This run uses the IHP SG13G2 PDK with a modified .lib file. The gates' delay, capacitance and power values were changed, so the results differ from those of the original IHP SG13G2. The other PDK files (.lef, .gds, wire RC) are unchanged.

--- src/rtl/caliptra_fpga_sync_sched_if.sv ---
// Command/event handshake bundle for the sync-counter event scheduler.
// The scheduler is the slave; whoever queues commands and consumes events is the master.
interface caliptra_fpga_sync_sched_if #(
  parameter int ID_W = 8
) ();
  logic            cmd_valid;
  logic            cmd_ready;
  logic [63:0]     cmd_time;
  logic [ID_W-1:0] cmd_id;
  logic            evt_valid;
  logic            evt_ready;
  logic [ID_W-1:0] evt_id;
  logic [63:0]     evt_time;
  logic            evt_late;

  modport master (
    output cmd_valid, cmd_time, cmd_id, evt_ready,
    input  cmd_ready, evt_valid, evt_id, evt_time, evt_late
  );

  modport slave (
    input  cmd_valid, cmd_time, cmd_id, evt_ready,
    output cmd_ready, evt_valid, evt_id, evt_time, evt_late
  );
endinterface

--- src/rtl/caliptra_fpga_sync_sched.sv ---
// Timed-event scheduler: FIFO of (time, id) commands released on a valid/ready
// port once the free-running sync counter reaches the head entry's time.
module caliptra_fpga_sync_sched #(
  parameter  int DEPTH    = 8,
  parameter  int ID_W     = 8,
  parameter  int LATE_TOL = 0,
  localparam int PW       = $clog2(DEPTH+1)
) (
  input  logic                   aclk,
  input  logic                   rstn,
  input  logic [63:0]            counter,
  input  logic                   enable,
  input  logic                   flush,
  input  logic                   err_clr,
  caliptra_fpga_sync_sched_if.slave bus,
  output logic [PW-1:0]          pending,
  output logic                   order_err,
  output logic [15:0]            late_cnt
);
  localparam int AW = $clog2(DEPTH);

  typedef enum logic [1:0] {IDLE, ARMED, HOLD} state_e;

  typedef struct packed {
    logic [63:0]     t;
    logic [ID_W-1:0] id;
  } ent_t;

  ent_t            mem_q [DEPTH];
  logic [AW-1:0]   wptr_q, rptr_q;
  logic [PW-1:0]   cnt_q;
  logic [63:0]     last_q;
  state_e          state_q;
  logic            evt_valid_q, evt_late_q, order_err_q;
  logic [ID_W-1:0] evt_id_q;
  logic [63:0]     evt_time_q;
  logic [15:0]     late_cnt_q;

  ent_t        head;
  logic        rdy, push, fire, late;
  logic [63:0] lag;

  assign head = mem_q[rptr_q];
  // No bypass: a full queue refuses even when the head pops this cycle.
  assign rdy  = (cnt_q < PW'(DEPTH)) & ~flush;
  assign push = bus.cmd_valid & rdy;
  assign fire = (state_q == ARMED) & enable & ~flush & (cnt_q != '0) & (counter >= head.t);
  assign lag  = counter - head.t;
  assign late = lag > 64'(LATE_TOL);

  always_ff @(posedge aclk) begin
    if (push) mem_q[wptr_q] <= '{t: bus.cmd_time, id: bus.cmd_id};
  end

  always_ff @(posedge aclk or negedge rstn) begin
    if (!rstn) begin
      state_q     <= IDLE;
      wptr_q      <= '0;
      rptr_q      <= '0;
      cnt_q       <= '0;
      last_q      <= '0;
      evt_valid_q <= 1'b0;
      evt_id_q    <= '0;
      evt_time_q  <= '0;
      evt_late_q  <= 1'b0;
      order_err_q <= 1'b0;
      late_cnt_q  <= '0;
    end else begin
      // Error bookkeeping survives flush; a same-cycle set beats err_clr.
      if (push && (bus.cmd_time < last_q)) order_err_q <= 1'b1;
      else if (err_clr)                     order_err_q <= 1'b0;

      if (fire && late) begin
        if (err_clr)                 late_cnt_q <= 16'd1;
        else if (late_cnt_q != '1)   late_cnt_q <= late_cnt_q + 16'd1;
      end else if (err_clr) begin
        late_cnt_q <= '0;
      end

      if (flush) begin
        state_q     <= IDLE;
        wptr_q      <= '0;
        rptr_q      <= '0;
        cnt_q       <= '0;
        last_q      <= '0;
        evt_valid_q <= 1'b0;
      end else begin
        if (push) begin
          wptr_q <= wptr_q + AW'(1);
          last_q <= bus.cmd_time;
        end
        if (fire) rptr_q <= rptr_q + AW'(1);
        case ({push, fire})
          2'b10:   cnt_q <= cnt_q + PW'(1);
          2'b01:   cnt_q <= cnt_q - PW'(1);
          default: cnt_q <= cnt_q;
        endcase

        case (state_q)
          IDLE: if ((cnt_q != '0) && enable) state_q <= ARMED;
          ARMED: begin
            if (fire) begin
              state_q     <= HOLD;
              evt_valid_q <= 1'b1;
              evt_id_q    <= head.id;
              evt_time_q  <= counter;
              evt_late_q  <= late;
            end else if (!enable || (cnt_q == '0)) begin
              state_q <= IDLE;
            end
          end
          HOLD: begin
            if (bus.evt_ready) begin
              evt_valid_q <= 1'b0;
              state_q     <= ((cnt_q != '0) && enable) ? ARMED : IDLE;
            end
          end
          default: state_q <= IDLE;
        endcase
      end
    end
  end

  assign bus.cmd_ready = rdy;
  assign bus.evt_valid = evt_valid_q;
  assign bus.evt_id    = evt_id_q;
  assign bus.evt_time  = evt_time_q;
  assign bus.evt_late  = evt_late_q;
  assign pending       = cnt_q;
  assign order_err     = order_err_q;
  assign late_cnt      = late_cnt_q;
endmodule

--- src/flat_wrapper.sv ---
// flat-port wrapper written by rule: the top's interface ports become plain ports
module caliptra_fpga_sync_sched_flat 
#(
  parameter  int DEPTH    = 8,
  parameter  int ID_W     = 8,
  parameter  int LATE_TOL = 0,
  localparam int PW       = $clog2(DEPTH+1)
)
  (aclk, rstn, counter, enable, flush, err_clr, pending, order_err, late_cnt, bus_cmd_valid, bus_cmd_time, bus_cmd_id, bus_evt_ready, bus_cmd_ready, bus_evt_valid, bus_evt_id, bus_evt_time, bus_evt_late);
  caliptra_fpga_sync_sched_if #(.ID_W(ID_W)) bus_i ();
  input  logic aclk;
  input  logic rstn;
  input  logic [63:0] counter;
  input  logic enable;
  input  logic flush;
  input  logic err_clr;
  output logic [PW-1:0] pending;
  output logic order_err;
  output logic [15:0] late_cnt;
  input wire logic [$bits(bus_i.cmd_valid)-1:0] bus_cmd_valid;
  input wire logic [$bits(bus_i.cmd_time)-1:0] bus_cmd_time;
  input wire logic [$bits(bus_i.cmd_id)-1:0] bus_cmd_id;
  input wire logic [$bits(bus_i.evt_ready)-1:0] bus_evt_ready;
  output wire logic [$bits(bus_i.cmd_ready)-1:0] bus_cmd_ready;
  output wire logic [$bits(bus_i.evt_valid)-1:0] bus_evt_valid;
  output wire logic [$bits(bus_i.evt_id)-1:0] bus_evt_id;
  output wire logic [$bits(bus_i.evt_time)-1:0] bus_evt_time;
  output wire logic [$bits(bus_i.evt_late)-1:0] bus_evt_late;
  assign bus_i.cmd_valid = bus_cmd_valid;
  assign bus_i.cmd_time = bus_cmd_time;
  assign bus_i.cmd_id = bus_cmd_id;
  assign bus_i.evt_ready = bus_evt_ready;
  assign bus_cmd_ready = bus_i.cmd_ready;
  assign bus_evt_valid = bus_i.evt_valid;
  assign bus_evt_id = bus_i.evt_id;
  assign bus_evt_time = bus_i.evt_time;
  assign bus_evt_late = bus_i.evt_late;
  caliptra_fpga_sync_sched #(.DEPTH(DEPTH), .ID_W(ID_W), .LATE_TOL(LATE_TOL)) u_core (.aclk(aclk), .rstn(rstn), .counter(counter), .enable(enable), .flush(flush), .err_clr(err_clr), .bus(bus_i), .pending(pending), .order_err(order_err), .late_cnt(late_cnt));
endmodule
--- config.mk ---
export PLATFORM = ihp-sg13g2
export DESIGN_NAME = caliptra_fpga_sync_sched_flat
export DESIGN_NICKNAME = d
export VERILOG_FILES = /design/src/rtl/caliptra_fpga_sync_sched_if.sv /design/src/rtl/caliptra_fpga_sync_sched.sv /design/src/flat_wrapper.sv
export SDC_FILE = /design/constraint.sdc
export NUM_CORES = 1
export LEC_CHECK = 0
export BUFFER_PORTS_ARGS = -buffer_cell sg13g2_buf_2
export CELL_PAD_IN_SITES_DETAIL_PLACEMENT = 0
export CELL_PAD_IN_SITES_GLOBAL_PLACEMENT = 1
export CORE_ASPECT_RATIO = 0.75
export CORE_MARGIN = 18
export CORE_UTILIZATION = 35
export CTS_CLUSTER_SIZE = 4
export DETAILED_ROUTE_END_ITERATION = 10
export LIB_FILES = /design/modified/sg13g2_stdcell_typ_1p20V_25C.lib
export PLACE_DENSITY = 0.69
export SLEW_MARGIN = 0
export SYNTH_ARGS = -nofsm -noshare
export SYNTH_HDL_FRONTEND = slang
export SYNTH_SLANG_ARGS = --single-unit
export TNS_END_PERCENT = 5
--- constraint.sdc ---
create_clock -name aclk -period 3.75 [get_ports aclk]
set_input_delay 0.5625 -clock aclk [delete_from_list [all_inputs] [get_ports aclk]]
set_output_delay 0.5625 -clock aclk [all_outputs]
set_load 0.1 [all_outputs]
--- ihp-sg13g2_excerpts/config.mk ---
# From ihp-sg13g2/config.mk (excerpt)
# A value set with ?= is a default, which the design's own settings replace.
export DONT_USE_CELLS += \
sg13g2_lgcp_1 \
sg13g2_sighold \
sg13g2_slgcp_1 \
sg13g2_dfrbp_2
export IO_PLACER_V ?= Metal2
export IO_PLACER_H ?= Metal3
export MIN_ROUTING_LAYER    ?= Metal2
export MAX_ROUTING_LAYER    ?= Metal5
--- ihp-sg13g2_excerpts/tech.lef ---
# From ihp-sg13g2/lef/sg13g2_tech.lef (excerpt)
LAYER Metal1
  TYPE ROUTING ;
  DIRECTION HORIZONTAL ;
  PITCH 0.42 ;
  WIDTH 0.16 ;
END Metal1
LAYER Metal2
  TYPE ROUTING ;
  DIRECTION VERTICAL ;
  PITCH 0.48 ;
  WIDTH 0.20 ;
END Metal2
LAYER Metal3
  TYPE ROUTING ;
  DIRECTION HORIZONTAL ;
  PITCH 0.42 ;
  WIDTH 0.20 ;
END Metal3
LAYER Metal4
  TYPE ROUTING ;
  DIRECTION VERTICAL ;
  PITCH 0.48 ;
  WIDTH 0.20 ;
END Metal4
LAYER Metal5
  TYPE ROUTING ;
  DIRECTION HORIZONTAL ;
  PITCH 0.42 ;
  WIDTH 0.20 ;
END Metal5
# From ihp-sg13g2/lef/sg13g2_stdcell.lef (excerpt)
SITE CoreSite
  CLASS CORE ;
  SIZE 0.48 BY 3.78 ;
END CoreSite
--- ihp-sg13g2_excerpts/setRC.tcl ---
# From ihp-sg13g2/setRC.tcl (excerpt)
# Resistance in kohm and capacitance in pF, per um of wire. Final timing uses extracted values instead.
set_layer_rc -layer Metal2 -resistance 2.53519E-03 -capacitance 1.69121E-04
set_layer_rc -layer Metal3 -resistance 1.54329E-03 -capacitance 1.82832E-04
set_layer_rc -layer Metal4 -resistance 6.31424E-04 -capacitance 1.66454E-04
set_layer_rc -layer Metal5 -resistance 6.84051E-04 -capacitance 8.57431E-05
set_wire_rc -signal -resistance 2.07259E-03 -capacitance 1.73072E-04
set_wire_rc -clock -resistance 2.48603E-03 -capacitance 1.44812E-04
--- ihp-sg13g2_excerpts/modified/cells.lib ---
/* modified .lib: these are not the original PDK's values */
/* Excerpt of the modified library that the flow read. It holds, for a selection of cell families,
   the type with the most instances after synthesis of the first run. It also covers part of the
   worst setup path after synthesis of the first run. Delay tables are given for some arcs of that
   path, cut to the rows and columns near its slews and loads. Of an arc's conditions, only those
   that set its delay on the path are kept. Further tables are examples, with their first few index
   points only. Everything else is left out. */
/* /design/modified/sg13g2_stdcell_typ_1p20V_25C.lib (modified) */
library (sg13g2_stdcell_typ_1p20V_25C) {
  delay_model : table_lookup;
  capacitive_load_unit (1,pf);
  leakage_power_unit : "1pW";
  time_unit : "1ns";
  voltage_unit : "1V";
  nom_voltage : 1.2;
  power_lut_template (POWER_7x7ds1) {
    variable_1 : input_transition_time;
    variable_2 : total_output_net_capacitance;
  }
  lu_table_template (TIMING_DELAY_7x7ds1) {
    variable_1 : input_net_transition;
    variable_2 : total_output_net_capacitance;
  }
  power_lut_template (passive_POWER_7x1ds1) {
    variable_1 : input_transition_time;
  }
  cell (sg13g2_a21oi_1) {
    area : 9.072;
    cell_leakage_power : 97.3055;
    pin (Y) {
      direction : "output";
      function : "!((A1*A2)+B1)";
    }
    pin (A1) {
      direction : "input";
      capacitance : 0.00274267;
    }
    pin (A2) {
      direction : "input";
      capacitance : 0.00277504;
    }
    pin (B1) {
      direction : "input";
      capacitance : 0.00261924;
    }
  }
  cell (sg13g2_a221oi_1) {
    area : 14.5152;
    pin (Y) {
      direction : "output";
      function : "!((A1*A2)+(B1*B2)+C1)";
      timing () {
        related_pin : "A2";
        timing_sense : negative_unate;
        timing_type : combinational;
        when : "(A1 * B1 * !B2 * !C1)";
        cell_rise (TIMING_DELAY_7x7ds1) {
          index_1 ("0.0186, 0.0966");
          index_2 ("0.001, 0.0234, 0.039");
          values ( \
            "0.218263, 0.585633, 0.838137", \
            "0.273954, 0.643638, 0.896522" \
          );
        }
      }
    }
    pin (A1) {
      direction : "input";
      capacitance : 0.00269956;
    }
    pin (A2) {
      direction : "input";
      capacitance : 0.00273225;
    }
    pin (B1) {
      direction : "input";
      capacitance : 0.00266132;
    }
    pin (B2) {
      direction : "input";
      capacitance : 0.00274874;
    }
    pin (C1) {
      direction : "input";
      capacitance : 0.00259887;
    }
  }
  cell (sg13g2_and2_1) {
    area : 9.072;
    cell_leakage_power : 96.327;
    pin (X) {
      direction : "output";
      function : "(A*B)";
    }
    pin (A) {
      direction : "input";
      capacitance : 0.00233916;
    }
    pin (B) {
      direction : "input";
      capacitance : 0.00233323;
    }
  }
  cell (sg13g2_and3_1) {
    area : 12.7008;
    pin (X) {
      direction : "output";
      function : "(A*B*C)";
      timing () {
        related_pin : "C";
        timing_sense : positive_unate;
        timing_type : combinational;
        cell_rise (TIMING_DELAY_7x7ds1) {
          index_1 ("0.0186, 0.0966, 0.174");
          index_2 ("0.001, 0.0234");
          values ( \
            "0.12253, 0.212206", \
            "0.15708, 0.247533", \
            "0.181807, 0.273995" \
          );
        }
      }
    }
    pin (A) {
      direction : "input";
      capacitance : 0.00233286;
    }
    pin (B) {
      direction : "input";
      capacitance : 0.00231326;
    }
    pin (C) {
      direction : "input";
      capacitance : 0.00232068;
    }
  }
  cell (sg13g2_buf_1) {
    area : 7.2576;
    cell_leakage_power : 66.1902;
    pin (X) {
      direction : "output";
      function : "A";
    }
    pin (A) {
      direction : "input";
      capacitance : 0.00237656;
    }
  }
  cell (sg13g2_buf_2) {
    area : 9.072;
    pin (X) {
      direction : "output";
      function : "A";
      timing () {
        related_pin : "A";
        timing_sense : positive_unate;
        timing_type : combinational;
        cell_fall (TIMING_DELAY_7x7ds1) {
          index_1 ("0.0186, 0.0966, 0.174");
          index_2 ("0.001, 0.0468");
          values ( \
            "0.0726468, 0.145856", \
            "0.115821, 0.190577", \
            "0.144207, 0.221229" \
          );
        }
      }
    }
    pin (A) {
      direction : "input";
      capacitance : 0.00275022;
    }
  }
  cell (sg13g2_buf_4) {
    area : 14.5152;
    pin (X) {
      direction : "output";
      function : "A";
      timing () {
        related_pin : "A";
        timing_sense : positive_unate;
        timing_type : combinational;
        cell_fall (TIMING_DELAY_7x7ds1) {
          index_1 ("0.0186, 0.0966");
          index_2 ("0.001, 0.0936, 0.156");
          values ( \
            "0.0743091, 0.150709, 0.19285", \
            "0.118816, 0.196415, 0.238744" \
          );
        }
      }
    }
    pin (A) {
      direction : "input";
      capacitance : 0.00388726;
    }
  }
  cell (sg13g2_dfrbpq_1) {
    area : 48.9888;
    cell_leakage_power : 229.732;
    pin (Q) {
      direction : "output";
      function : "IQ";
      timing () {
        related_pin : "CLK";
        timing_sense : non_unate;
        timing_type : rising_edge;
        cell_rise (TIMING_DELAY_7x7ds1) {
          index_1 ("0.0186, 0.0966, 0.174");
          index_2 ("0.0648, 0.108");
          values ( \
            "0.528685, 0.716366", \
            "0.588194, 0.775999", \
            "0.62827, 0.816017" \
          );
        }
      }
    }
    pin (CLK) {
      direction : "input";
      capacitance : 0.00357289;
      internal_power () {
        rise_power (passive_POWER_7x1ds1) {
          index_1 ("0.0186, 0.0966");
          values ( \
            "0.00994212, 0.00959445" \
          );
        }
      }
    }
    pin (D) {
      direction : "input";
      capacitance : 0.00183131;
    }
    pin (RESET_B) {
      direction : "input";
      capacitance : 0.00656179;
    }
    ff (IQ,IQN) {
      clear : "RESET_B'";
      clocked_on : "CLK";
      next_state : "D";
    }
  }
  cell (sg13g2_inv_1) {
    area : 5.4432;
    cell_leakage_power : 33.3917;
    pin (Y) {
      direction : "output";
      function : "!(A)";
      timing () {
        related_pin : "A";
        timing_sense : negative_unate;
        timing_type : combinational;
        cell_rise (TIMING_DELAY_7x7ds1) {
          index_1 ("0.0186, 0.0966, 0.174");
          index_2 ("0.001, 0.0234, 0.039");
          values ( \
            "0.0238551, 0.0984804, 0.148639", \
            "0.0462067, 0.14776, 0.199917", \
            "0.0573728, 0.186795, 0.245035" \
          );
        }
      }
    }
    pin (A) {
      direction : "input";
      capacitance : 0.0031542;
    }
  }
  cell (sg13g2_mux2_1) {
    area : 18.144;
    cell_leakage_power : 147.803;
    pin (X) {
      direction : "output";
      function : "(!S*A0)+(S*A1)";
      timing () {
        related_pin : "A0";
        timing_sense : positive_unate;
        timing_type : combinational;
        cell_rise (TIMING_DELAY_7x7ds1) {
          index_1 ("0.0186, 0.0966");
          index_2 ("0.001, 0.0234, 0.039");
          values ( \
            "0.0762072, 0.144328, 0.187146", \
            "0.110464, 0.178905, 0.221816" \
          );
        }
      }
      internal_power () {
        related_pin : "S";
        rise_power (POWER_7x7ds1) {
          index_1 ("0.0186, 0.0966, 0.174");
          index_2 ("0.001, 0.0234, 0.039");
          values ( \
            "0.00680758, 0.00709303, 0.00711365", \
            "0.00673907, 0.00701005, 0.00705385", \
            "0.00671567, 0.00693355, 0.00697975" \
          );
        }
      }
    }
    pin (A0) {
      direction : "input";
      capacitance : 0.00328105;
    }
    pin (A1) {
      direction : "input";
      capacitance : 0.00340384;
    }
    pin (S) {
      direction : "input";
      capacitance : 0.00595937;
    }
  }
  cell (sg13g2_nand2_1) {
    area : 7.2576;
    cell_leakage_power : 77.9958;
    pin (Y) {
      direction : "output";
      function : "!(A*B)";
      timing () {
        related_pin : "A";
        timing_sense : negative_unate;
        timing_type : combinational;
        cell_rise (TIMING_DELAY_7x7ds1) {
          index_1 ("0.0186, 0.0966");
          index_2 ("0.001, 0.0234");
          values ( \
            "0.0329411, 0.125947", \
            "0.0633731, 0.187794" \
          );
        }
      }
      internal_power () {
        related_pin : "B";
        rise_power (POWER_7x7ds1) {
          index_1 ("0.0186, 0.0966, 0.174");
          index_2 ("0.001, 0.0234, 0.039");
          values ( \
            "0.00111253, 0.00119667, 0.0011826", \
            "0.00102552, 0.00111903, 0.001122", \
            "0.00109187, 0.00108386, 0.00110503" \
          );
        }
      }
    }
    pin (A) {
      direction : "input";
      capacitance : 0.00291479;
    }
    pin (B) {
      direction : "input";
      capacitance : 0.0030079;
    }
  }
  cell (sg13g2_nor2_1) {
    area : 7.2576;
    cell_leakage_power : 63.0219;
    pin (Y) {
      direction : "output";
      function : "!(A+B)";
    }
    pin (A) {
      direction : "input";
      capacitance : 0.00273661;
    }
    pin (B) {
      direction : "input";
      capacitance : 0.00262715;
    }
  }
  cell (sg13g2_nor4_1) {
    area : 10.8864;
    pin (Y) {
      direction : "output";
      function : "!(A+B+C+D)";
      timing () {
        related_pin : "D";
        timing_sense : negative_unate;
        timing_type : combinational;
        cell_fall (TIMING_DELAY_7x7ds1) {
          index_1 ("0.0186, 0.0966");
          index_2 ("0.001, 0.0234");
          values ( \
            "0.0251987, 0.0759667", \
            "0.0506314, 0.122298" \
          );
        }
      }
    }
    pin (A) {
      direction : "input";
      capacitance : 0.00268807;
    }
    pin (B) {
      direction : "input";
      capacitance : 0.0027027;
    }
    pin (C) {
      direction : "input";
      capacitance : 0.0026751;
    }
    pin (D) {
      direction : "input";
      capacitance : 0.00254933;
    }
  }
  cell (sg13g2_o21ai_1) {
    area : 9.072;
    cell_leakage_power : 83.5824;
    pin (Y) {
      direction : "output";
      function : "!((A1+A2)*B1)";
      timing () {
        related_pin : "A1";
        timing_sense : negative_unate;
        timing_type : combinational;
        cell_rise (TIMING_DELAY_7x7ds1) {
          index_1 ("0.0186, 0.0966");
          index_2 ("0.001, 0.0234, 0.039");
          values ( \
            "0.0808782, 0.270589, 0.400491", \
            "0.115371, 0.309799, 0.440043" \
          );
        }
      }
    }
    pin (A1) {
      direction : "input";
      capacitance : 0.00306811;
    }
    pin (A2) {
      direction : "input";
      capacitance : 0.00303995;
    }
    pin (B1) {
      direction : "input";
      capacitance : 0.00292076;
    }
  }
  cell (sg13g2_or2_1) {
    area : 9.072;
    cell_leakage_power : 66.6391;
    pin (X) {
      direction : "output";
      function : "(A+B)";
      timing () {
        related_pin : "A";
        timing_sense : positive_unate;
        timing_type : combinational;
        cell_rise (TIMING_DELAY_7x7ds1) {
          index_1 ("0.0186, 0.0966");
          index_2 ("0.001, 0.0234");
          values ( \
            "0.055803, 0.121118", \
            "0.0925951, 0.158428" \
          );
        }
      }
    }
    pin (A) {
      direction : "input";
      capacitance : 0.00308594;
    }
    pin (B) {
      direction : "input";
      capacitance : 0.0028714;
    }
  }
  cell (sg13g2_tiehi) {
    area : 7.2576;
    cell_leakage_power : 28.4524;
    pin (L_HI) {
      direction : "output";
      function : "1";
    }
  }
  cell (sg13g2_xnor2_1) {
    area : 14.5152;
    cell_leakage_power : 83.7498;
    pin (Y) {
      direction : "output";
      function : "!(A^B)";
      timing () {
        related_pin : "A";
        timing_sense : non_unate;
        timing_type : combinational;
        cell_rise (TIMING_DELAY_7x7ds1) {
          index_1 ("0.0186, 0.0966");
          index_2 ("0.001, 0.0234, 0.039");
          values ( \
            "0.069627, 0.238611, 0.353724", \
            "0.10488, 0.279786, 0.395365" \
          );
        }
      }
    }
    pin (A) {
      direction : "input";
      capacitance : 0.00528448;
    }
    pin (B) {
      direction : "input";
      capacitance : 0.00478301;
    }
  }
}
# results with the modified .lib
# The excerpt's cells in the synthesized netlist of the first run
[synth_cells_by_type]
columns = ["cell", "n", "area_um2"]
rows = [
  ["mux2_1", 752, 13644.3],
  ["dfrbpq_1", 743, 36398.7],
  ["nand2_1", 242, 1756.3],
  ["buf_1", 193, 1400.7],
  ["o21ai_1", 131, 1188.4],
  ["a21oi_1", 117, 1061.4],
  ["nor2_1", 99, 718.5],
  ["inv_1", 81, 440.9],
  ["xnor2_1", 58, 841.9],
  ["nor4_1", 23, 250.4],
  ["a221oi_1", 21, 304.8],
  ["buf_2", 21, 190.5],
  ["or2_1", 17, 154.2],
  ["buf_4", 14, 203.2],
  ["and2_1", 13, 117.9],
  ["and3_1", 9, 114.3],
  ["tiehi", 1, 7.3],
  ["types not in the excerpt (19)", 433, 7750.6],
  ["total", 2968, 66544.4],
]

# Worst setup path after synthesis of the first run, arc by arc
# No wires, ideal clock.
[synth_launch]
path_kind = "register to register"
launch_clock_arrival_ns = 0.0000
[synth_arcs]
columns = ["cell", "pins", "edge_in_out", "input_slew_ns", "load_cap_pF", "cell_delay_ns", "t_out_ns"]
rows = [
  ["dfrbpq_1", "CLK to Q", "rise to rise", 0.0000, 0.1024, 0.6778, 0.6778],
  ["buf_1", "A to X", "rise to rise", 0.6591, 0.0136, 0.2585, 0.9364],
  ["and4_1", "B to X", "rise to rise", 0.0940, 0.0024, 0.1920, 1.1283],
  ["buf_1", "A to X", "rise to rise", 0.0593, 0.0085, 0.1060, 1.2344],
  ["and3_1", "C to X", "rise to rise", 0.0544, 0.0024, 0.1440, 1.3784],
  ["buf_1", "A to X", "rise to rise", 0.0605, 0.0077, 0.1039, 1.4822],
  ["and4_1", "D to X", "rise to rise", 0.0508, 0.0024, 0.1861, 1.6684],
  ["buf_1", "A to X", "rise to rise", 0.0663, 0.0143, 0.1298, 1.7982],
  ["and4_1", "D to X", "rise to rise", 0.0814, 0.0024, 0.1992, 1.9974],
  ["buf_1", "A to X", "rise to rise", 0.0666, 0.0111, 0.1191, 2.1165],
  ["and3_1", "C to X", "rise to rise", 0.0669, 0.0024, 0.1496, 2.2661],
  ["buf_1", "A to X", "rise to rise", 0.0605, 0.0111, 0.1160, 2.3820],
  ["and3_1", "C to X", "rise to rise", 0.0668, 0.0026, 0.1504, 2.5325],
  ["nor4_1", "D to Y", "rise to fall", 0.0614, 0.0027, 0.0439, 2.5764],
  ["buf_2", "A to X", "fall to fall", 0.0479, 0.0172, 0.1150, 2.6913],
  ["buf_4", "A to X", "fall to fall", 0.0475, 0.0284, 0.1135, 2.8048],
  ["a221oi_1", "A2 to Y", "fall to rise", 0.0442, 0.0018, 0.2500, 3.0548],
]
[synth_path_end]
arrival_time_ns = 3.0548
required_time_ns = 3.4813
setup_slack_ns = 0.4265

# results with the modified .lib
==> flow_summary_export.csv, run 1 <==
group,metric,value,unit
run_status,status,"complete, but fails checks",
run_status,failed_checks,"fanout limit, setup timing",
logic_synthesis,synth_comb_area_leader,"multiplexers",
die,start_util,35.3,%
cts,hold_buffers,0,
timing,period_needed,4050,ps
timing,period_share,108,%
worst_setup_path,end_kind,"flip-flop",
worst_setup_path,r2r-end,"u_core.pending[3]",
global_routing,grt_start_max_net_pins,17,
layout,num_antenna_cells,0,
route,wl_metal4,1.06,mm
placement,postPlaceCellArea,75000,µm²
logic_synthesis,syn_avg_cell_area,22.4,µm²
route,wl_metal3,73.2,mm
worst_setup_path,cp_top_family,"buffers and inverters",
global_routing,grt_pass1_vias,27524,
power,p_sw,7.18,mW
worst_hold_path,whs_path_depth,2,
placement,post-place-ws,-854,ps
route,metal2_length,68.9,mm
cts,cts_sinks,743,
logic_synthesis,yosys.area_share.simple,8.55,%
worst_setup_path,start_kind,"flip-flop",
die,rows,99,
cts,clk_pin_slew,30,ps
power,comb_power_share,17.1,%
timing,timing.slew.headroom,69.7,%
logic_synthesis,ys_types,36,
route,initialDrtViolationCount,919,
timing,tightest_slew,759,ps
route,drt_wl_total,143,mm
power,power_leakage,3550,nW
worst_hold_path,min_path_type,"input port to flip-flop",
logic_synthesis,ys_seq_elements,743,
placement,gp_congestion,0.470,
timing,fmax,0.247,GHz
cts,cts_tree,"built",
layout,multi_input_area,27300,µm²
die,coreArea,188000,µm²
timing,fin_tns_setup,-14970,ps
die,ioPinCount,239,
worst_hold_path,hold_path_end,"u_core.bus.evt_time[36]",
worst_setup_path,cp_slowest_cell,"a221oi_1",
worst_setup_path,cp.required,4020,ps
layout,nFillCells,10477,
power,powerDensity,304,nW/µm²
logic_synthesis,synth_top_area_share,54.7,%
logic_synthesis,netlist_area,66500,µm²
route,ant_nets,0,
placement,io_buffers,238,
worst_setup_path,cp.buffers_inverters,6,
layout,regArea,36400,µm²
logic_synthesis,synth_mux_area_share,26.3,%
timing,skew,24.3,ps
global_routing,grt_pass1_wl,211,mm
route,firstDrtPassIters,5,
cts,h-tree-depth,5,
die,die_area,223000,µm²
placement,dp_hpwl,108,mm
run,drv_cap,0,
worst_setup_path,reg2reg_slack,-300,ps
cts,clock_path_buffers,4,
global_routing,track_usage,8.19,%
route,via_per_inst,5.78,
route,vias,24634,
layout,syn_to_final_growth,30.5,%
timing,layout_setup_ws,-302,ps
layout,drive_gt1_share,16.1,%
layout,nets,4402,
die,n_tap_cell,0,
timing,drv_fanout,1,
logic_synthesis,yosysSeqAreaShare,54.7,%
route,avgRoutedWirePerCell,33.6,µm
logic_synthesis,synthTopCellsByArea,"dfrbpq_1, mux2_1, mux4_1",
power,peakVddDrop,7550,µV
worst_setup_path,worstReg2RegStart,"u_core.rptr_q[2]",
power,clock_power_share,36.2,%
logic_synthesis,yosys_warnings,1,
power,seqPwrFrac,46.6,%
logic_synthesis,syn_inst,2968,
cts,clock_latency,530,ps
logic_synthesis,synth_compound_area_share,4.22,%
logic_synthesis,yosysTopAreaCell,"dfrbpq_1",
worst_setup_path,r2r.worst_path.cells,18,
global_routing,antenna_found_initial,0,
logic_synthesis,synth-xor-area-share,1.70,%
route,drc,0,
timing,rsz0062_at_grt,"true",
worst_setup_path,critical_path.max_stage_delay,390,ps
die,fp.dieH,414,µm
die,fp.dieW,539,µm
timing,drv_slew,0,
global_routing,overflow,0,
timing,final_hold_viol_count,0,
power,swShare,27.2,%
worst_hold_path,hp-start,"counter[36]",
worst_setup_path,cp_cell_sequence,"buf_8 -> buf_1 -> buf_2 -> buf_4 -> buf_1 -> mux2_1 -> mux4_1 -> nand2b_1 -> o21ai_1 -> o21ai_1 -> a21oi_1 -> nor4_2 -> buf_2 -> or2_1 -> nand4_1 -> a221oi_1 -> nand4_1 -> a22oi_1",
cts,cts_buffers,235,
worst_setup_path,crit_fanout,8,
cts,root_buffer,"buf_16",
timing,setup_violations,93,
layout,final_area,86900,µm²
worst_setup_path,criticalPathCategory,"flip-flop to flip-flop",
worst_setup_path,worstPathArrival,4320,ps
power,p_int,19.2,mW
-- registers in the layout (all words and copies together) (netlist names) --
signal                cells
u_core.late_cnt          16
u_core.state_q            2
u_core.rptr_q             3
u_core.bus.evt_time      64
u_core.bus.evt_valid      1
u_core.bus.evt_late       1
u_core.wptr_q             3
u_core.mem_q            576
u_core.pending            4
u_core.order_err          1
u_core.last_q            64
u_core.bus.evt_id         8
-- routing by layer --
metal	global-route usage (%)	part of all wire (%)
Metal4	0.0477	0.74
Metal5	0	0
Metal3	15.5	51
Metal2	17.3	48
-- final cells by class --
type / count / area share (%)
clock buffers: 242 / 12.6
inverters: 83 / 0.537
multi-input cells: 1885 / 31.4
flip-flops and latches: 743 / 41.9
tie cells: 576 / 4.81
repair buffers: 735 / 8.70
-- layout by cell type, fill, tap and decap left out, types with 8 or more instances in the layout --
cell type	count
buf_1	334
a21o_1	8
buf_2	306
and4_1	8
buf_16	258
inv_1	81
nand2_2	20
dfrbpq_1	741
xor2_1	20
mux2_1	750
buf_4	29
a221oi_1	21
nor2_1	95
nor3_1	38
or2_1	17
nand3_1	32
nand2_1	222
mux4_1	102
a22oi_1	14
nor4_2	8
xnor2_1	58
o21ai_1	131
nor2b_1	50
a21oi_1	115
tiehi	576
and2_1	13
nand4_1	31
nor4_1	18
and3_1	9
buf_8	50
nand2b_1	76
-- Yosys cell counts, drive strengths merged --
cell type	instances
mux2	752
dfrbpq	743
buf	256
nand2	242
o21ai	131
a21oi	117
mux4	102
nor2	99
inv	83
nand2b	76
xnor2	58
nor2b	51
nor3	39
nand3	32
nand4	31
nor4	26
a221oi	21
xor2	20
or2	17
a22oi	14
and2	13
and3	9
and4	9
a21o	8
nand3b	7
or4	6
or3	5
tiehi	1
-- through the flow --
step	cells	util [%]	power, mW	hold WS (ps)
2_1_floorplan	3543	-	15.5	417
3_3_place_gp	3996	39.9	16.8	428
3_5_place_dp	3996	39.9	16.9	433
4_1_cts	4258	46.0	26.5	157
5_1_grt	4264	46.1	27.4	144
6_report	4264	46.1	26.4	282
-- power by group through the flow --
stage	sequential, mW	combinational (mW)	clock, mW
detailed placement	12.4	4.48	0
global route	12.4	4.95	10.0
global placement	12.4	4.43	0
finish	12.3	4.53	9.57
floorplan	13.1	2.32	0
CTS	12.3	4.54	9.64
-- cells by family (layout without fill, tap and decap cells) --
family	after synthesis	after routing
multiplexers	854	854
XOR/XNOR	78	78
AO/OA/AOI/OAI	291	291
flip-flops	743	743
buffers and inverters	339	1060
other	1	576
AND/OR/NAND/NOR	662	662
-- worst max path at each step --
stage	startpoint	end	slack, ps	cells past startpoint
6_report	u_core.rptr_q[2]	u_core.pending[3]	-300	18
5_1_grt	u_core.rptr_q[2]	u_core.pending[3]	-560	16
4_1_cts	u_core.rptr_q[2]	u_core.pending[3]	-280	18
3_5_place_dp	u_core.rptr_q[0]	u_core.bus.evt_valid	-850	21
3_3_place_gp	u_core.rptr_q[0]	u_core.bus.evt_valid	-740	21
2_1_floorplan	u_core.late_cnt[0]	u_core.late_cnt[11]	430	16
-- repair_timing --
item | CTS | global route
setup endpoints to repair | 99 | 99
setup buffers | 23 | 6
resized for setup | 65 | 29
pin swaps | 21 | 13
-- worst register-to-register path, stage by stage (launching register included) --
cell	delay, ps
dfrbpq_2	300
buf_8	140
buf_1	140
buf_2	210
buf_4	220
buf_1	200
mux2_1	150
mux4_1	210
nand2b_1	160
o21ai_1	70
o21ai_1	130
a21oi_1	210
nor4_2	310
buf_2	200
or2_1	90
nand4_1	220
a221oi_1	390
nand4_1	250
a22oi_1	210
No activity file was read; power rests on OpenSTA's default activity.
==> run 2: changes to the inputs <==
--- a/config.mk
+++ b/config.mk
@@ -5,6 +5,7 @@
 export SDC_FILE = /design/constraint.sdc
 export NUM_CORES = 1
 export LEC_CHECK = 0
+export ABC_AREA = 1
 export BUFFER_PORTS_ARGS = -buffer_cell sg13g2_buf_2
 export CELL_PAD_IN_SITES_DETAIL_PLACEMENT = 0
 export CELL_PAD_IN_SITES_GLOBAL_PLACEMENT = 1
@@ -14,7 +15,7 @@
 export CTS_CLUSTER_SIZE = 4
 export DETAILED_ROUTE_END_ITERATION = 10
 export LIB_FILES = /design/modified/sg13g2_stdcell_typ_1p20V_25C.lib
-export PLACE_DENSITY = 0.69
+export PLACE_DENSITY = 0.72
 export SLEW_MARGIN = 0
 export SYNTH_ARGS = -nofsm -noshare
 export SYNTH_HDL_FRONTEND = slang
# results with the modified .lib
==> flow_summary_export.csv, run 2 <==
group,metric,value,unit
run_status,status,"complete, but fails checks",
run_status,failed_checks,"fanout limit",
logic_synthesis,syn_inst,4330,
timing,drv_slew,0,
timing,tightest_slew,618,ps
cts,clk_pin_slew,30,ps
die,ioPinCount,239,
logic_synthesis,synthTopCellsByArea,"dfrbpq_1, nor2_1, a21oi_1",
global_routing,grt_pass1_wl,236,mm
worst_setup_path,r2r.worst_path.cells,24,
layout,final_area,86700,µm²
logic_synthesis,yosysTopAreaCell,"dfrbpq_1",
power,p_sw,6.69,mW
die,die_area,223000,µm²
route,initialDrtViolationCount,1155,
cts,cts_sinks,743,
logic_synthesis,ys_types,32,
logic_synthesis,yosysSeqAreaShare,54.9,%
logic_synthesis,yosysMostFrequentCell,"nor2_1",
global_routing,track_usage,9.05,%
global_routing,grt_busiest_layer,"Metal2",
worst_setup_path,cp.required,4080,ps
timing,final_hold_viol_count,0,
global_routing,grt_start_max_net_pins,17,
power,powerDensity,289,nW/µm²
placement,gp_congestion,0.490,
die,rows,99,
worst_setup_path,reg2reg_slack,270,ps
layout,syn_to_final_growth,30.7,%
worst_setup_path,critPathLaunch,"u_core.rptr_q[1]",
global_routing,overflow,0,
cts,clock_path_buffers,4,
power,peakVddDrop,7700,µV
layout,largest_reg_flops,576,
worst_setup_path,endpoint,"u_core.pending[2]",
die,fp.dieW,539,µm
placement,io_buffers,238,
power,comb_power_share,13.2,%
timing,layout_setup_ws,267,ps
worst_setup_path,r2r-end,"u_core.pending[2]",
route,avgRoutedWirePerCell,27.9,µm
global_routing,grt_pass1_vias,33019,
global_routing,use_metal3,17.5,%
route,firstDrtPassIters,5,
power,p_int,18.3,mW
route,ant_nets,0,
die,start_util,35.3,%
worst_setup_path,start_kind,"flip-flop",
power,swShare,26.7,%
run,drv_cap,0,
placement,dp_hpwl,123,mm
route,drt_wl_total,159,mm
layout,max_flop_register,"u_core.mem_q",
cts,cts_tree,"built",
die,coreArea,188000,µm²
logic_synthesis,synth_top_area_share,54.9,%
worst_setup_path,crit_fanout,6,
layout,nets,5833,
placement,postPlaceCellArea,74700,µm²
power,power_leakage,3500,nW
timing,period_needed,3480,ps
timing,timing.slew.headroom,75.3,%
placement,post-place-ws,-523,ps
timing,drv_fanout,1,
worst_setup_path,worstReg2RegStart,"u_core.rptr_q[1]",
worst_setup_path,criticalPathCategory,"flip-flop to flip-flop",
timing,period_share,92.9,%
logic_synthesis,synthTopCellsByCount,"nor2_1, dfrbpq_1, a21oi_1",
worst_setup_path,worstPathArrival,3810,ps
die,n_tap_cell,0,
logic_synthesis,netlist_area,66400,µm²
cts,cts_buffers,235,
global_routing,grt_use_metal4,0.0442,%
cts,clock_latency,540,ps
cts,root_buffer,"buf_16",
logic_synthesis,synth_ff_type,"dfrbpq_1",
die,fp.dieH,413,µm
logic_synthesis,syn_avg_cell_area,15.3,µm²
route,via_per_inst,5.53,
layout,drive_gt1_share,13.6,%
logic_synthesis,ys_seq_elements,743,
timing,skew,27.3,ps
worst_setup_path,end_kind,"flip-flop",
route,vias,31469,
global_routing,use_metal2,18.7,%
layout,layout_common_cells,"nor2_1, dfrbpq_1, a21oi_1",
timing,setup_violations,0,
cts,h-tree-depth,5,
logic_synthesis,yosys_warnings,1,
timing,fmax,0.287,GHz
global_routing,antenna_found_initial,2,
worst_hold_path,min_path_type,"input port to flip-flop",
power,clock_power_share,38.3,%
layout,num_antenna_cells,0,
route,drc,0,
layout,mostFrequentLayoutCell,"nor2_1",
power,seqPwrFrac,48.6,%
[run 2: changes by cell type after synthesis, sizes merged, moves of 55 or more]
cell,previous run,this run
nor2,99,1259
mux2,752,1
a21oi,117,666
nor2b,51,349
inv,83,363
nor3,39,259
nand2,242,81
nor4,26,148
o21ai,131,23
mux4,102,0
a22oi,14,104
nand2b,76,4
xnor2,58,3
[run 2: critical path, stage by stage (launching register included)]
cell and delay [ps]:
dfrbpq_2 370, buf_1 130, buf_2 160, buf_1 170, buf_1 140, nor3_1 220
nor4_1 100, nor2_1 80, nor2_1 40, nor2_1 130, nand3_1 150, nor2_1 100
nand3_1 130, buf_2 150, nor2b_2 60, nor2b_2 110, nor2b_2 50, buf_2 120
nor3_2 120, buf_8 150, nor2b_1 50, o21ai_1 180, nand2_1 170, a21oi_2 170
inv_1 50
[run 2: worst min path at each step]
stage	startpoint	to	slack [ps]	cells past startpoint
floorplan	u_core.mem_q[2][13]	u_core.mem_q[2][13]	420	2
global placement	u_core.mem_q[3][32]	u_core.mem_q[3][32]	440	2
detailed placement	u_core.mem_q[7][64]	u_core.mem_q[7][64]	440	2
CTS	bus_cmd_time[5]	u_core.mem_q[2][13]	160	3
global route	bus_cmd_id[6]	u_core.mem_q[4][6]	170	3
finish	bus_cmd_id[6]	u_core.mem_q[4][6]	290	3
[run 2: area by class of cell]
cell class | instances | area (µm²)
clock buffers | 242 | 10900
fillers | 11258 | 101000
inverters | 363 | 1980
multi-input cells | 2941 | 25700
flip-flops and latches | 743 | 36400
tie cells | 576 | 4180
repair buffers | 830 | 7560
[run 2: per-stage QoR]
step / power (mW) / setup TNS [ps] / hold WS, ps / utilization (%) / cells
2_1_floorplan: 14.5 / 0 / 417 / - / 4905
3_3_place_gp: 15.4 / -26900 / 439 / 39.8 / 5437
3_5_place_dp: 15.5 / -28980 / 443 / 39.8 / 5437
4_1_cts: 25.1 / 0 / 156 / 45.7 / 5681
5_1_grt: 26.0 / -27.1 / 174 / 46.2 / 5695
6_report: 25.0 / 0 / 287 / 46.2 / 5695
[run 2: cell families after synthesis]
| family | synth area share [%] |
|---|---|
| compound gates | 11.4 |
| xor+xnor | 0.0656 |
| buf+inv | 7.26 |
| flops | 54.9 |
| mux | 0.0273 |
| other cells | 0.0109 |
| simple gates | 26.4 |
[run 2: layer usage]
metal,routed length (µm),share of wire [%]
Metal3,82500,52
Metal4,1860,1.2
Metal2,74200,47
Metal5,118,0.074
[run 2: repair_timing]
item                                   CTS  global route
hold buffers                             0             0
setup endpoints to repair               99            96
pin swaps                                1            12
endpoints found under the hold margin    0             0
resized for setup                       16           149
setup buffers                            2            14
gates cloned                             0             0
[run 2: power groups by stage]
stage / clock network (mW) / registers [mW] / logic [mW]
floorplan: 0 / 13.0 / 1.43
CTS: 9.66 / 12.2 / 3.28
detailed placement: 0 / 12.2 / 3.26
global route: 10.0 / 12.3 / 3.67
finish: 9.58 / 12.2 / 3.30
global placement: 0 / 12.2 / 3.20
==> run 3: changes to the inputs <==
--- a/config.mk
+++ b/config.mk
@@ -6,16 +6,16 @@
 export NUM_CORES = 1
 export LEC_CHECK = 0
 export ABC_AREA = 1
-export BUFFER_PORTS_ARGS = -buffer_cell sg13g2_buf_2
+export BUFFER_PORTS_ARGS = -buffer_cell sg13g2_buf_4
 export CELL_PAD_IN_SITES_DETAIL_PLACEMENT = 0
 export CELL_PAD_IN_SITES_GLOBAL_PLACEMENT = 1
 export CORE_ASPECT_RATIO = 0.75
 export CORE_MARGIN = 18
-export CORE_UTILIZATION = 35
+export CORE_UTILIZATION = 40
 export CTS_CLUSTER_SIZE = 4
 export DETAILED_ROUTE_END_ITERATION = 10
 export LIB_FILES = /design/modified/sg13g2_stdcell_typ_1p20V_25C.lib
-export PLACE_DENSITY = 0.72
+export PLACE_DENSITY = 0.8
 export SLEW_MARGIN = 0
 export SYNTH_ARGS = -nofsm -noshare
 export SYNTH_HDL_FRONTEND = slang
# results with the modified .lib
==> flow_summary_export.csv, run 3 (synthesized netlist as in run 2, its figures left out) <==
group,metric,value,unit
placement,gp_congestion,0.490,
worst_setup_path,r2r-end,"u_core.late_cnt[13]",
route,avgRoutedWirePerCell,27.0,µm
worst_setup_path,cp.required,4060,ps
route,ant_nets,0,
route,via_per_inst,5.55,
layout,finalCoreUtilization,52.6,%
worst_setup_path,end_kind,"flip-flop",
worst_setup_path,r2r.worst_path.cells,23,
cts,cts_tree,"built",
worst_setup_path,crit_fanout,8,
worst_setup_path,cp.buffers_inverters,8,
layout,num_antenna_cells,0,
die,coreArea,165000,µm²
worst_setup_path,reg2reg_slack,320,ps
die,die_area,197000,µm²
global_routing,grt_busiest_layer,"Metal2",
route,firstDrtPassIters,5,
die,ioPinCount,239,
cts,clock_latency,520,ps
worst_hold_path,min_path_type,"input port to flip-flop",
layout,nets,5782,
worst_setup_path,cp_top_family,"simple AND/OR/NAND/NOR gates",
worst_setup_path,worstReg2RegStart,"u_core.rptr_q[0]",
cts,h-tree-depth,5,
timing,skew,17.1,ps
global_routing,grt_start_max_net_pins,17,
global_routing,track_usage,9.95,%
die,rows,93,
placement,io_buffers,238,
timing,fin_tns_setup,0,ps
timing,final_hold_viol_count,0,
route,drt_wl_total,152,mm
layout,final_area,87000,µm²
layout,largest_reg_flops,576,
route,vias,31326,
power,powerDensity,288,nW/µm²
global_routing,overflow,0,
layout,nFillCells,9185,
cts,root_buffer,"buf_16",
worst_setup_path,cp_cell_sequence,"buf_4 -> buf_1 -> buf_2 -> nor2_1 -> nor3_1 -> nor4_1 -> nor2_1 -> nor2_1 -> nor2_1 -> nand3_1 -> nor2_1 -> nand3_1 -> buf_1 -> nor2b_2 -> nor2b_2 -> nor2b_2 -> nor2_2 -> inv_2 -> buf_8 -> buf_1 -> nor3_2 -> a22oi_1 -> inv_1",
timing,period_needed,3430,ps
route,drc,0,
cts,cts_sinks,743,
global_routing,grt_use_metal4,0.0535,%
power,power_leakage,2830,nW
worst_setup_path,worstPathArrival,3740,ps
global_routing,grt_pass1_vias,32812,
placement,dp_hpwl,117,mm
cts,clock_path_buffers,4,
die,fp.dieW,506,µm
timing,timing.slew.headroom,72.8,%
worst_setup_path,crit_cells,23,
die,start_util,40.2,%
power,peakVddDrop,6850,µV
global_routing,antenna_found_initial,0,
cts,cts_buffers,235,
worst_setup_path,critPathLaunch,"u_core.rptr_q[0]",
timing,fmax,0.292,GHz
placement,postPlaceCellArea,75700,µm²
cts,hold_buffers,0,
timing,setup_violations,0,
timing,drv_fanout,1,
run_status,status,"complete, but fails checks",
timing,tightest_slew,683,ps
worst_setup_path,start_kind,"flip-flop",
timing,rsz0062_at_grt,"false",
worst_setup_path,path_common_cell,"nor2_1",
worst_setup_path,criticalPathCategory,"flip-flop to flip-flop",
worst_setup_path,critical_path.max_stage_delay,370,ps
cts,clk_pin_slew,30,ps
run_status,failed_checks,"fanout limit",
layout,syn_to_final_growth,31.0,%
layout,regArea,36400,µm²
route,initialDrtViolationCount,1176,
layout,mostFrequentLayoutCell,"nor2_1",
global_routing,grt_pass1_wl,231,mm
run,drv_cap,0,
worst_setup_path,cp_slowest_cell,"dfrbpq_2",
layout,multi_input_area,25300,µm²
layout,drive_gt1_share,12.1,%
timing,drv_slew,0,
global_routing,use_metal2,21.4,%
die,n_tap_cell,0,
global_routing,use_metal3,18.6,%
timing,period_share,91.5,%
die,fp.dieH,389,µm
worst_setup_path,endpoint,"u_core.late_cnt[13]",
layout,layout_common_cells,"nor2_1, dfrbpq_1, a21oi_1",
layout,max_flop_register,"u_core.mem_q",
run 3: cell count changes in the layout (fill, tap and decap cells not counted), sizes merged:
cell  change
buf      -51
run 3: repair_timing:
item	4_1_cts	5_1_grt
gates resized for setup	9	51
setup endpoints to repair	75	90
pin swaps	1	2
setup buffers	2	0
run 3: metal layers:
metal	wire (µm)	share of wire, %
Metal2	72400	48
Metal4	2200	1.4
Metal3	77400	51
Metal5	211	0.14
run 3: power breakdown:
part           switching (mW)  internal, mW
Combinational            2.40         0.955
Clock                    3.69          5.87
Sequential              0.556          11.6
Total                    6.64          18.4
run 3: layout make-up:
cell class / count / area share (%)
clock buffers: 242 / 12.6
multi-input cells: 2941 / 29.1
inverters: 363 / 2.28
flip-flops and latches: 743 / 41.9
tie cells: 576 / 4.81
repair buffers: 779 / 9.34
run 3: stage by stage:
stage	cells	total power [mW]	hold WS [ps]	setup WS, ps
final	5644	25.1	294	320
after global placement	5400	15.5	439	-220
after global routing	5644	26.0	194	4.99
after detailed placement	5400	15.6	443	-329
after CTS	5644	25.1	194	29.5
after floorplan	4905	14.5	417	423
run 3: how the worst min path moves through the flow:
stage | end | start | cells after the start
detailed placement | u_core.mem_q[7][7] | u_core.mem_q[7][7] | 2
global placement | u_core.mem_q[3][3] | u_core.mem_q[3][3] | 2
global route | u_core.mem_q[4][6] | bus_cmd_id[6] | 3
finish | u_core.mem_q[4][6] | bus_cmd_id[6] | 3
CTS | u_core.mem_q[4][6] | bus_cmd_id[6] | 3
floorplan | u_core.mem_q[2][13] | u_core.mem_q[2][13] | 2
run 3: worst register-to-register path, delay by kind of cell (launching register included):
kind | cells | stage delay, ps
flip-flops | 1 | 370
AND/OR/NAND/NOR | 14 | 1440
AO/OA/AOI/OAI | 1 | 220
buffers and inverters | 8 | 1190
